<file path="config.mk">
export PLATFORM = ihp-sg13g2
export DESIGN_NAME = mem_ctrl_flat
export DESIGN_NICKNAME = d
export VERILOG_FILES = /design/src/rtl/mem_ctrl_if.sv /design/src/rtl/mem_ctrl.sv /design/src/flat_wrapper.sv
export SDC_FILE = /design/constraint.sdc
export NUM_CORES = 1
export LEC_CHECK = 0
export BUFFER_PORTS_ARGS = -buffer_cell sg13g2_buf_2
export CAP_MARGIN = 40
export CELL_PAD_IN_SITES_DETAIL_PLACEMENT = 1
export CELL_PAD_IN_SITES_GLOBAL_PLACEMENT = 1
export CORE_MARGIN = 20
export CORE_UTILIZATION = 45
export DETAILED_ROUTE_END_ITERATION = 8
export PLACE_DENSITY_LB_ADDON = 0.15
export SLEW_MARGIN = 20
export SYNTH_ARGS = -nofsm -noshare
export SYNTH_HDL_FRONTEND = slang
export SYNTH_SLANG_ARGS = --single-unit
</file>
<file path="constraint.sdc">
create_clock -name clk -period 2.3 [get_ports clk]
set_input_delay 0.23 -clock clk [delete_from_list [all_inputs] [get_ports clk]]
set_output_delay 0.23 -clock clk [all_outputs]
set_load 0.1 [all_outputs]
</file>
<file path="src/rtl/mem_ctrl_if.sv">
// rtl/mem_ctrl_if.sv - request/response and memory-port bundle for mem_ctrl
interface mem_ctrl_if;
  logic        req_valid;
  logic [2:0]  req_op;
  logic [31:0] req_addr;
  logic [31:0] req_wdata;
  logic        stall_o;
  logic        done_o;
  logic        addr_err_o;
  logic [31:0] rdata_o;
  logic        mem_ce;
  logic        mem_we;
  logic [31:0] mem_addr;
  logic [3:0]  mem_byte_slct;
  logic [31:0] mem_data_o;
  logic [31:0] mem_data_i;

  modport slave (
    input  req_valid, req_op, req_addr, req_wdata, mem_data_i,
    output stall_o, done_o, addr_err_o, rdata_o,
    output mem_ce, mem_we, mem_addr, mem_byte_slct, mem_data_o
  );

  modport master (
    output req_valid, req_op, req_addr, req_wdata, mem_data_i,
    input  stall_o, done_o, addr_err_o, rdata_o,
    input  mem_ce, mem_we, mem_addr, mem_byte_slct, mem_data_o
  );
endinterface

</file>
<file path="src/rtl/mem_ctrl.sv">
// rtl/mem_ctrl.sv - MEM-stage load/store controller with fixed-latency big-endian memory access
module mem_ctrl #(
  parameter int WAIT_CYCLES = 1
) (
  input logic       clk,
  input logic       rst,
  mem_ctrl_if.slave bus
);
  typedef enum logic [1:0] {S_IDLE, S_ACCESS, S_RESP} state_t;

  localparam logic [3:0] LAST_CNT = 4'(WAIT_CYCLES - 1);

  state_t      r_state;
  state_t      w_next;
  logic [3:0]  r_cnt;
  logic [2:0]  r_op;
  logic [31:0] r_addr;
  logic [31:0] r_wdata;
  logic [31:0] r_rdata;
  logic        r_err;

  logic        w_misalign;
  logic        w_accept;
  logic        w_last;
  logic        w_is_store;
  logic [3:0]  w_slct;
  logic [31:0] w_store_data;
  logic [7:0]  w_byte;
  logic [15:0] w_half;
  logic [31:0] w_load_data;

  always_comb begin
    w_misalign = 1'b0;
    case (bus.req_op)
      3'b010, 3'b011, 3'b110: w_misalign = bus.req_addr[0];
      3'b100, 3'b111:         w_misalign = |bus.req_addr[1:0];
      default:                w_misalign = 1'b0;
    endcase
  end

  assign w_accept = (r_state == S_IDLE) && bus.req_valid;
  assign w_last   = (r_cnt == LAST_CNT);

  always_ff @(posedge clk) begin
    if (rst) begin
      r_state <= S_IDLE;
      r_cnt   <= '0;
      r_op    <= '0;
      r_addr  <= '0;
      r_wdata <= '0;
      r_rdata <= '0;
      r_err   <= 1'b0;
    end else begin
      r_state <= w_next;
      if (w_accept) begin
        r_op    <= bus.req_op;
        r_addr  <= bus.req_addr;
        r_wdata <= bus.req_wdata;
        r_err   <= w_misalign;
        r_cnt   <= '0;
        r_rdata <= '0;
      end else if (r_state == S_ACCESS) begin
        r_cnt <= r_cnt + 4'd1;
        if (w_last) r_rdata <= bus.mem_data_i;
      end
    end
  end

  always_comb begin
    w_next = r_state;
    case (r_state)
      S_IDLE:   if (bus.req_valid) w_next = w_misalign ? S_RESP : S_ACCESS;
      S_ACCESS: if (w_last) w_next = S_RESP;
      S_RESP:   w_next = S_IDLE;
      default:  w_next = S_IDLE;
    endcase
  end

  // Lane steering: byte offset 0 lives in bits [31:24].
  always_comb begin
    w_is_store   = r_op[2] & (r_op[1] | r_op[0]);
    w_slct       = 4'b1111;
    w_store_data = r_wdata;
    w_byte       = 8'h00;
    case (r_op)
      3'b000, 3'b001, 3'b101: w_slct = 4'b1000 >> r_addr[1:0];
      3'b010, 3'b011, 3'b110: w_slct = r_addr[1] ? 4'b0011 : 4'b1100;
      default:                w_slct = 4'b1111;
    endcase
    case (r_op)
      3'b101:  w_store_data = {4{r_wdata[7:0]}};
      3'b110:  w_store_data = {2{r_wdata[15:0]}};
      default: w_store_data = r_wdata;
    endcase
    case (r_addr[1:0])
      2'd0:    w_byte = r_rdata[31:24];
      2'd1:    w_byte = r_rdata[23:16];
      2'd2:    w_byte = r_rdata[15:8];
      default: w_byte = r_rdata[7:0];
    endcase
    w_half = r_addr[1] ? r_rdata[15:0] : r_rdata[31:16];
    case (r_op)
      3'b000:  w_load_data = {{24{w_byte[7]}}, w_byte};
      3'b001:  w_load_data = {24'h0, w_byte};
      3'b010:  w_load_data = {{16{w_half[15]}}, w_half};
      3'b011:  w_load_data = {16'h0, w_half};
      3'b100:  w_load_data = r_rdata;
      default: w_load_data = 32'h0;
    endcase
  end

  always_comb begin
    bus.stall_o       = (r_state == S_ACCESS) || ((r_state == S_IDLE) && bus.req_valid);
    bus.done_o        = 1'b0;
    bus.addr_err_o    = 1'b0;
    bus.rdata_o       = 32'h0;
    bus.mem_ce        = 1'b0;
    bus.mem_we        = 1'b0;
    bus.mem_addr      = 32'h0;
    bus.mem_byte_slct = 4'b0000;
    bus.mem_data_o    = 32'h0;
    case (r_state)
      S_ACCESS: begin
        bus.mem_ce        = 1'b1;
        bus.mem_we        = w_is_store;
        bus.mem_addr      = {r_addr[31:2], 2'b00};
        bus.mem_byte_slct = w_is_store ? w_slct : 4'b0000;
        bus.mem_data_o    = w_is_store ? w_store_data : 32'h0;
      end
      S_RESP: begin
        bus.done_o     = 1'b1;
        bus.addr_err_o = r_err;
        bus.rdata_o    = (r_err || w_is_store) ? 32'h0 : w_load_data;
      end
      default: ;
    endcase
  end
endmodule

</file>
<file path="src/flat_wrapper.sv">
// flat-port wrapper written by rule: the top's interface ports become plain ports
module mem_ctrl_flat 
#(
  parameter int WAIT_CYCLES = 1
)
  (clk, rst, bus_req_valid, bus_req_op, bus_req_addr, bus_req_wdata, bus_mem_data_i, bus_stall_o, bus_done_o, bus_addr_err_o, bus_rdata_o, bus_mem_ce, bus_mem_we, bus_mem_addr, bus_mem_byte_slct, bus_mem_data_o);
  mem_ctrl_if bus_i ();
  input logic clk;
  input logic rst;
  input wire logic [$bits(bus_i.req_valid)-1:0] bus_req_valid;
  input wire logic [$bits(bus_i.req_op)-1:0] bus_req_op;
  input wire logic [$bits(bus_i.req_addr)-1:0] bus_req_addr;
  input wire logic [$bits(bus_i.req_wdata)-1:0] bus_req_wdata;
  input wire logic [$bits(bus_i.mem_data_i)-1:0] bus_mem_data_i;
  output wire logic [$bits(bus_i.stall_o)-1:0] bus_stall_o;
  output wire logic [$bits(bus_i.done_o)-1:0] bus_done_o;
  output wire logic [$bits(bus_i.addr_err_o)-1:0] bus_addr_err_o;
  output wire logic [$bits(bus_i.rdata_o)-1:0] bus_rdata_o;
  output wire logic [$bits(bus_i.mem_ce)-1:0] bus_mem_ce;
  output wire logic [$bits(bus_i.mem_we)-1:0] bus_mem_we;
  output wire logic [$bits(bus_i.mem_addr)-1:0] bus_mem_addr;
  output wire logic [$bits(bus_i.mem_byte_slct)-1:0] bus_mem_byte_slct;
  output wire logic [$bits(bus_i.mem_data_o)-1:0] bus_mem_data_o;
  assign bus_i.req_valid = bus_req_valid;
  assign bus_i.req_op = bus_req_op;
  assign bus_i.req_addr = bus_req_addr;
  assign bus_i.req_wdata = bus_req_wdata;
  assign bus_i.mem_data_i = bus_mem_data_i;
  assign bus_stall_o = bus_i.stall_o;
  assign bus_done_o = bus_i.done_o;
  assign bus_addr_err_o = bus_i.addr_err_o;
  assign bus_rdata_o = bus_i.rdata_o;
  assign bus_mem_ce = bus_i.mem_ce;
  assign bus_mem_we = bus_i.mem_we;
  assign bus_mem_addr = bus_i.mem_addr;
  assign bus_mem_byte_slct = bus_i.mem_byte_slct;
  assign bus_mem_data_o = bus_i.mem_data_o;
  mem_ctrl #(.WAIT_CYCLES(WAIT_CYCLES)) u_core (.clk(clk), .rst(rst), .bus(bus_i));
endmodule
</file>
==> results of run 1 <==
layout make-up:
class                      instances  area, um^2  share of cell area
multi-input combinational        578        5360               0.367
sequential                       106        5190               0.355
timing repair buffer             288        2460               0.168
tie                              108         784              0.0536
clock buffer                      17         749              0.0513
inverter                           5        36.3             0.00248
clock inverter                     6        32.7             0.00223
placed cells by master, fill, tap and decap left out, drive strengths merged, types with 3 or more instances in the layout:
cell	instances
a22oi	31
or2	4
nor2	10
buf	305
nor3	3
nand2b	4
dfrbpq	106
o21ai	4
tiehi	106
nor2b	21
inv	11
a21oi	162
and2	45
mux2	11
nand2	264
nand3b	5
xor2	3
layer usage:
layer,wire length [um],share of wire,track usage
Metal2,15700,0.52,0.234
Metal3,14000,0.47,0.164
Metal4,253,0.0085,0
Metal5,0,0,0
logic make-up (layout without fill, tap and decap cells):
logic type             count (synthesis)  count (layout)
AND/OR/NAND/NOR                      362             362
XOR/XNOR                               5               5
buffers and inverters                 73             316
multiplexers                          11              11
other                                  2             108
flip-flops                           106             106
AO/OA/AOI/OAI                        200             200
sequential cells by signal, indices dropped and copies added, names as in the netlist:
register / count
u_core.r_rdata: 32
u_core.r_cnt: 4
u_core.r_op: 3
u_core.r_state: 2
u_core.r_err: 1
u_core.r_wdata: 32
u_core.r_addr: 32
power groups by stage:
stage                     combinational, mW  clock (mW)  sequential, mW
after floorplan                       0.394           0            2.67
after detailed placement              0.476           0            2.69
after CTS                             0.479        1.62            2.67
after global routing                  0.531        1.69            2.67
final                                 0.479        1.59            2.67
after global placement                0.469           0            2.69
worst reg2reg max path: stages (launching register included):
cell      delay (ns)
dfrbpq_1        0.22
nand2b_1        0.12
or2_1           0.17
buf_1           0.21
buf_1           0.20
buf_1           0.22
nand2_1         0.10
a21oi_1         0.11
through the flow:
step           setup WS, ns   util  total power [mW]  cells
2_1_floorplan         0.422      -              3.06    865
3_3_place_gp          0.659  0.539              3.15   1085
3_5_place_dp          0.566  0.539              3.17   1085
4_1_cts               0.231  0.569              4.76   1108
5_1_grt               0.121  0.569              4.89   1108
6_report              0.246  0.569              4.74   1108
how the worst min path moves through the flow:
| stage | slack [ns] | cells after the start | end |
|---|---|---|---|
| 6_report | 0.09 | 3 | u_core.r_rdata[19] |
| 4_1_cts | 0.07 | 3 | u_core.r_addr[12] |
| 3_5_place_dp | 0.29 | 2 | u_core.r_addr[24] |
| 3_3_place_gp | 0.29 | 2 | u_core.r_addr[8] |
| 5_1_grt | 0.07 | 3 | u_core.r_addr[12] |
| 2_1_floorplan | 0.27 | 2 | u_core.r_addr[29] |
==> flow_summary.ini, run 1 <==
[cells_and_area]
drive_gt1_frac = 0.277
fillers = 1889
finalNetCount = 1206
area_delta_synth_final_pct = 23.9
antenna_cells = 0
final_area_um2 = 14600

[timing]
final.setup.tns_ns = 0
hold_viol = 0
clock_skew_ns = 0.00396
setup_viol = 0
drv_fanout = 1
period_share = 0.893
max-slew-margin-rel = 0.831
holdWs_ns = 0.0943
max_freq_ghz = 0.487
slew_violations = 0
grt_setup_unrepaired = false
worstMarginPinSlew_ns = 0.423
min_period_ns = 2.05

[setup_path]
r2r_cells = 7
max_stage_delay_ns = 0.25
cp.arrival_ns = 1.82
r2r_slack_ns = 0.82
crit_top_cell = buf_1
crit_chain = buf_1 -> mux2_2 -> a22oi_1 -> buf_1 -> a21oi_1 -> buf_2
cp-startpoint = u_core.r_addr[1]
crit_family = buffers and inverters
worstPathRequired_ns = 2.07
critPathCapture = bus_rdata_o[29]
cp_max_fo = 8
slowest_stage = buf_1
worst-path-buf-inv = 3
crit_path_end_kind = primary output
timing.rr.start = u_core.r_state[0]
critical_path_class = flop to primary output
worstSetupPathDepth = 6
critPathLaunchType = flop
rr_endpoint = u_core.r_wdata[19]

[global_route]
grt_pass1_wl_um = 45200
grt_overflow_total = 0
grt_pass1_vias = 6306
grt.total_usage = 0.0976
antenna_found_initial = 0
grt_max_degree = 17

[power]
powerDensity_nw_per_um2 = 324
p_sw_frac = 0.192
p_switching_mw = 0.911
seqPwrFrac = 0.563
total_leakage_power_nw = 645
ir_drop_mv = 21.3
p_comb_frac = 0.101
power_frac_clock = 0.336
intPower_mw = 3.83

[place]
place.gp.congestion = 0.582
port_buffers = 204
dp_hpwl_um = 24800
dpl_cell_area_um2 = 13800

[logic_synthesis]
synth_comb_area_leader = simple AND/OR/NAND/NOR gates
syn-instance-count = 759
yosysMostFrequentCell = nand2_1
ys_top_cells_by_count = 232 x nand2_1, 121 x a21oi_1, 106 x dfrbpq_1
synthXorXnorAreaFrac = 0.00615
synth_seq_cells = 106
yosysTopAreaCell = dfrbpq_1
synthMuxAreaShare = 0.0171
syn_avg_cell_area_um2 = 15.5
synth.area.top_cells = dfrbpq_1 44%, nand2_1 14%, a21oi_1 9.3%
seq_area_frac_synth = 0.440
synthSimpleGateAreaFrac = 0.253
ys.flop_type = dfrbpq_1
syn-cell-area_um2 = 11800
ys_types = 38
synth_compound_area_frac = 0.178
synth_top_area_frac = 0.440
yosysWarnings = 1

[floorplanning]
design.portCount = 207
fp.dieH_um = 202
dieArea_um2 = 40800
chipWidth_um = 202
tap_cells = 0
start_util = 0.459
core-area_um2 = 25700
num_rows = 42

[drt]
routed_wl_um = 29900
avgViaCountPerCell = 5.26
drt_iter0_drc = 243
wl_per_cell_um = 27.0
vias = 5829
drt-pass1-iter-count = 4
drc_errors = 0
ant_nets = 0

[clocking]
cts_made_buffers = 17
cts_resized = 0
clk_latency_ns = 0.30
clkSlewWorstSetupHoldPaths_ns = 0.03
cts.sinks = 106
cts_setup_buffers = 0
cts.hold.buffers_added = 0
root_buffer = buf_8
clk_path_buf_depth = 2
cts_tree = built
h-tree-depth = 4

[min_path]
hp-start = bus_mem_data_i[19]
hold_path_class = input pin to flop

[run_status]
status = finished, violations left
violations = max-fanout violations

[flow_run]
max-cap-violations = 0
Note: power is estimated with default switching activity, not from simulation.
==> run 2, diff against run 1 <==
--- a/config.mk
+++ b/config.mk
@@ -11,6 +11,7 @@
 export CELL_PAD_IN_SITES_GLOBAL_PLACEMENT = 1
 export CORE_MARGIN = 20
 export CORE_UTILIZATION = 45
+export CTS_BUF_LIST = sg13g2_buf_8
 export DETAILED_ROUTE_END_ITERATION = 8
 export PLACE_DENSITY_LB_ADDON = 0.15
 export SLEW_MARGIN = 20
==> run 2 against run 1 <==
The flow still finishes with violations (max-fanout violations). Combinational power about the same. Largest cell class unchanged. Clock skew up 0.0033 ns. Register-to-register slack improved by 0.02 ns. Clock power shrank 36%. Worst setup slack better by 0.056 ns. Highest routed layer unchanged. Hold slack improved by 0.061 ns. Sequential share of layout area rose by 0.87 points.
==> flow_summary.ini, run 2 (synthesis gave the netlist of run 1 again) <==
[run_status]
status = finished, violations left
violations = max-fanout violations

[setup_path]
crit_path_end_kind = primary output
critical_path_class = flop to primary output
critPathLaunchType = flop
cp.arrival_ns = 1.77
rr_endpoint = u_core.r_rdata[29]
cp-startpoint = u_core.r_addr[1]
r2r_slack_ns = 0.84
r2r_cells = 8
cp_max_fo = 8
timing.rr.start = u_core.r_state[0]
critPathCapture = bus_rdata_o[29]
worstPathRequired_ns = 2.07

[drt]
drt-pass1-iter-count = 4
ant_nets = 0
vias = 5834
drt_iter0_drc = 209
drc_errors = 0
avgViaCountPerCell = 5.27
wl_per_cell_um = 26.9
routed_wl_um = 29800

[floorplanning]
design.portCount = 207
chipWidth_um = 202
dieArea_um2 = 40800
core-area_um2 = 25700
start_util = 0.459
tap_cells = 0
num_rows = 42
fp.dieH_um = 202

[cells_and_area]
fin_cells = 1108
final_cell_mix = 232 x nand2_1, 204 x buf_2, 121 x a21oi_1
area_delta_synth_final_pct = 20.9
finalNetCount = 1206
layout_commonest_cell = nand2_1
antenna_cells = 0
reg.largest.list = u_core.r_addr (32), u_core.r_rdata (32), u_core.r_wdata (32)
drive_gt1_frac = 0.277

[timing]
max_freq_ghz = 0.501
max-slew-margin-rel = 0.834
final.setup.tns_ns = 0
period_share = 0.869
drv_fanout = 1
slew_violations = 0
setup_viol = 0
min_period_ns = 2.00
worstMarginPinSlew_ns = 0.416
hold_viol = 0
grt_setup_unrepaired = false
clock_skew_ns = 0.00726

[global_route]
grt_max_degree = 17
grt_pass1_vias = 6284
grt.total_usage = 0.0970
grt_pass1_wl_um = 44900
grt_overflow_total = 0
antenna_found_initial = 0

[power]
powerDensity_nw_per_um2 = 291
total_leakage_power_nw = 657
ir_drop_mv = 7.14

[clocking]
clk_latency_ns = 0.24
cts_setup_buffers = 0
cts_resized = 0
root_buffer = buf_8
clkSlewWorstSetupHoldPaths_ns = 0.03
cts_tree = built
h-tree-depth = 4
cts.sinks = 106
cts.hold.buffers_added = 0
cts_made_buffers = 17
clk_path_buf_depth = 2

[place]
dp_cells = 1085
dp_hpwl_um = 24800
place.gp.congestion = 0.582
port_buffers = 204

[min_path]
hold_path_class = input pin to flop

[flow_run]
max-cap-violations = 0
==> run 2: cell types whose count changed in the layout (fill, tap and decap cells not counted) <==
| cell | before | now |
|---|---|---|
| buf_16 | 16 | 0 |
| buf_8 | 1 | 17 |
==> run 2: metal layers <==
metal | vias to the layer above | routed length (um) | global-route usage
Metal1 | 3174 | - | -
Metal2 | 2617 | 15600 | 0.234
Metal3 | 43 | 13900 | 0.162
Metal4 | 0 | 258 | 0
Metal5 | - | 0 | 0
==> run 2: stage by stage <==
stage | util | hold slack (ns) | total power, mW | worst slack (ns) | area (um^2)
finish | 0.556 | 0.155 | 4.15 | 0.302 | 14300
global route | 0.556 | 0.119 | 4.29 | 0.187 | 14300
CTS | 0.556 | 0.139 | 4.17 | 0.294 | 14300
detailed placement | 0.539 | 0.288 | 3.17 | 0.566 | 13800
global placement | 0.539 | 0.285 | 3.15 | 0.659 | 13800
floorplan | - | 0.274 | 3.06 | 0.422 | 12600
==> run 2: where the power goes <==
group	switching (mW)	total (mW)	internal, mW
registers	0.0473	2.66	2.62
clock network	0.458	1.01	0.547
logic	0.321	0.479	0.158
==> run 2: worst min-delay path by stage <==
stage                             startpoint            endpoint  cells after the start
after floorplan            u_core.r_addr[29]   u_core.r_addr[29]                      2
after global placement      u_core.r_addr[8]    u_core.r_addr[8]                      2
after detailed placement   u_core.r_addr[24]   u_core.r_addr[24]                      2
after CTS                 bus_mem_data_i[19]  u_core.r_rdata[19]                      3
after global routing      bus_mem_data_i[27]  u_core.r_rdata[27]                      3
final                     bus_mem_data_i[21]  u_core.r_rdata[21]                      3
==> run 2: cell type report <==
cell class,count,area [um^2]
Tie cell,108,784
Multi-Input combinational cell,578,5360
Clock inverter,6,32.7
Clock buffer,17,401
Timing Repair Buffer,288,2460
Sequential cell,106,5190
Inverter,5,36.3
Fill cell,1918,11400
==> run 2: worst max-delay path, stage by stage (launching register included) <==
cell and delay [ns]:
dfrbpq_1 0.23, buf_1 0.23, mux2_2 0.24, a22oi_1 0.24, buf_1 0.25, a21oi_1 0.12, buf_2 0.21
==> run 3, diff against run 2 <==
--- a/config.mk
+++ b/config.mk
@@ -11,9 +11,9 @@
 export CELL_PAD_IN_SITES_GLOBAL_PLACEMENT = 1
 export CORE_MARGIN = 20
 export CORE_UTILIZATION = 45
-export CTS_BUF_LIST = sg13g2_buf_8
 export DETAILED_ROUTE_END_ITERATION = 8
 export PLACE_DENSITY_LB_ADDON = 0.15
+export RECOVER_POWER = 50
 export SLEW_MARGIN = 20
 export SYNTH_ARGS = -nofsm -noshare
 export SYNTH_HDL_FRONTEND = slang
==> run 3 against run 2 <==
The run still ends with max-fanout violations unresolved. Die area did not move. Wire length rose by 0.40%. Cell area rose by 1.9%. Power rose by 14%. First-iteration DRC count rose by 9.1%. Non-clock buffer count did not move. Critical path depth did not move. Worst setup slack got worse by 0.057 ns. Largest cell class unchanged.
==> flow_summary.ini, run 3 (synthesis gave the netlist of run 1 again) <==
[run_status]
status = finished, violations left
violations = max-fanout violations

[drt]
wl_per_cell_um = 27.0
drt_iter0_drc = 228
wl_metal4_um = 324
metal2_length_um = 15600
routed_wl_um = 29900
metal3_length_um = 14000
drc_errors = 0
ant_nets = 0
avgViaCountPerCell = 5.27
vias = 5840
drt-pass1-iter-count = 4

[timing]
worst_slack_ns = 0.245
hold_viol = 0
grt_setup_unrepaired = false
min_period_ns = 2.05
setup_viol = 0
slew_violations = 0
period_share = 0.893
max-slew-margin-rel = 0.812
clock_skew_ns = 0.00325
worstMarginPinSlew_ns = 0.471
max_freq_ghz = 0.487
drv_fanout = 1
final.setup.tns_ns = 0

[flow_run]
max-cap-violations = 0

[global_route]
grt_overflow_total = 0
grt_max_degree = 17
grt_pass1_vias = 6306
grt.total_usage = 0.0976
grt_pass1_wl_um = 45200
antenna_found_initial = 0

[place]
place_ws_ns = 0.566
dpl_cell_area_um2 = 13800
dp_hpwl_um = 24800
port_buffers = 204
place.gp.congestion = 0.582

[power]
total_power_mw = 4.73
p_sw_frac = 0.192
ir_drop_mv = 21.3
intPower_mw = 3.82
p_switching_mw = 0.909
total_leakage_power_nw = 649
p_comb_frac = 0.100
power_frac_clock = 0.337
seqPwrFrac = 0.563
powerDensity_nw_per_um2 = 326

[clocking]
cts_tree = built
cts_made_buffers = 17
clkSlewWorstSetupHoldPaths_ns = 0.03
cts.sinks = 106
root_buffer = buf_8
clk_path_buf_depth = 2
cts_resized = 0
cts_setup_buffers = 0
cts.hold.buffers_added = 0
h-tree-depth = 4
clk_latency_ns = 0.30

[floorplanning]
dieArea_um2 = 40800
fp.dieH_um = 202
num_rows = 42
chipWidth_um = 202
core-area_um2 = 25700
start_util = 0.459
design.portCount = 207
tap_cells = 0

[setup_path]
cp_max_fo = 8
crit_path_end_kind = primary output
critical_path_class = flop to primary output
cp.arrival_ns = 1.82
critPathLaunchType = flop
worstPathRequired_ns = 2.07

[min_path]
hold_path_class = input pin to flop

[cells_and_area]
fillers = 1898
layout_commonest_cell = nand2_1
reg.largest.list = u_core.r_addr (32), u_core.r_rdata (32), u_core.r_wdata (32)
final_area_um2 = 14500
finalNetCount = 1206
area_delta_synth_final_pct = 23.2
drive_gt1_frac = 0.257
final_cell_mix = 237 x nand2_1, 196 x buf_2, 128 x a21oi_1
antenna_cells = 0
-- run 3: critical path: stages, from the launching register on --
cell      delay [ns]
dfrbpq_1        0.23
buf_1           0.23
mux2_2          0.24
a22oi_1         0.24
buf_1           0.25
a21oi_1         0.11
buf_2           0.21
-- run 3: final timing paths --
kind                 startpoint                 end  slack (ns)  depth (start not counted)
max            u_core.r_addr[1]     bus_rdata_o[29]        0.25                          6
min reg2reg   u_core.r_addr[26]   u_core.r_addr[26]        0.29                          2
min          bus_mem_data_i[19]  u_core.r_rdata[19]        0.09                          3
max reg2reg   u_core.r_state[0]  u_core.r_rdata[29]        0.70                          8
-- run 3: power by group through the flow --
stage                     combinational, mW  sequential [mW]  clock (mW)
after global placement                0.469             2.69           0
final                                 0.473             2.67        1.59
after CTS                             0.479             2.67        1.62
after global routing                  0.526             2.67        1.69
after floorplan                       0.394             2.67           0
after detailed placement              0.476             2.69           0
-- run 3: through the flow --
step | util | hold WS [ns] | instances
finish | 0.566 | 0.0941 | 1108
global route | 0.566 | 0.0688 | 1108
CTS | 0.569 | 0.0668 | 1108
detailed placement | 0.539 | 0.288 | 1085
global placement | 0.539 | 0.285 | 1085
floorplan | - | 0.274 | 865
-- run 3: layout make-up --
class | instances | area, um^2 | share of cell area
Inverter | 5 | 34.5 | 0.00237
Timing Repair Buffer | 288 | 2450 | 0.168
Tie cell | 108 | 784 | 0.0539
Sequential cell | 106 | 5190 | 0.357
Clock buffer | 17 | 749 | 0.0516
Multi-Input combinational cell | 578 | 5290 | 0.364
Clock inverter | 6 | 32.7 | 0.00225
-- run 3: metal layers --
layer / vias up / share of wire / track usage
Metal2: 2616 / 0.52 / 0.234
Metal1: 3176 / - / -
Metal4: 2 / 0.011 / 0
Metal5: - / 0.00010 / 0
Metal3: 46 / 0.47 / 0.164
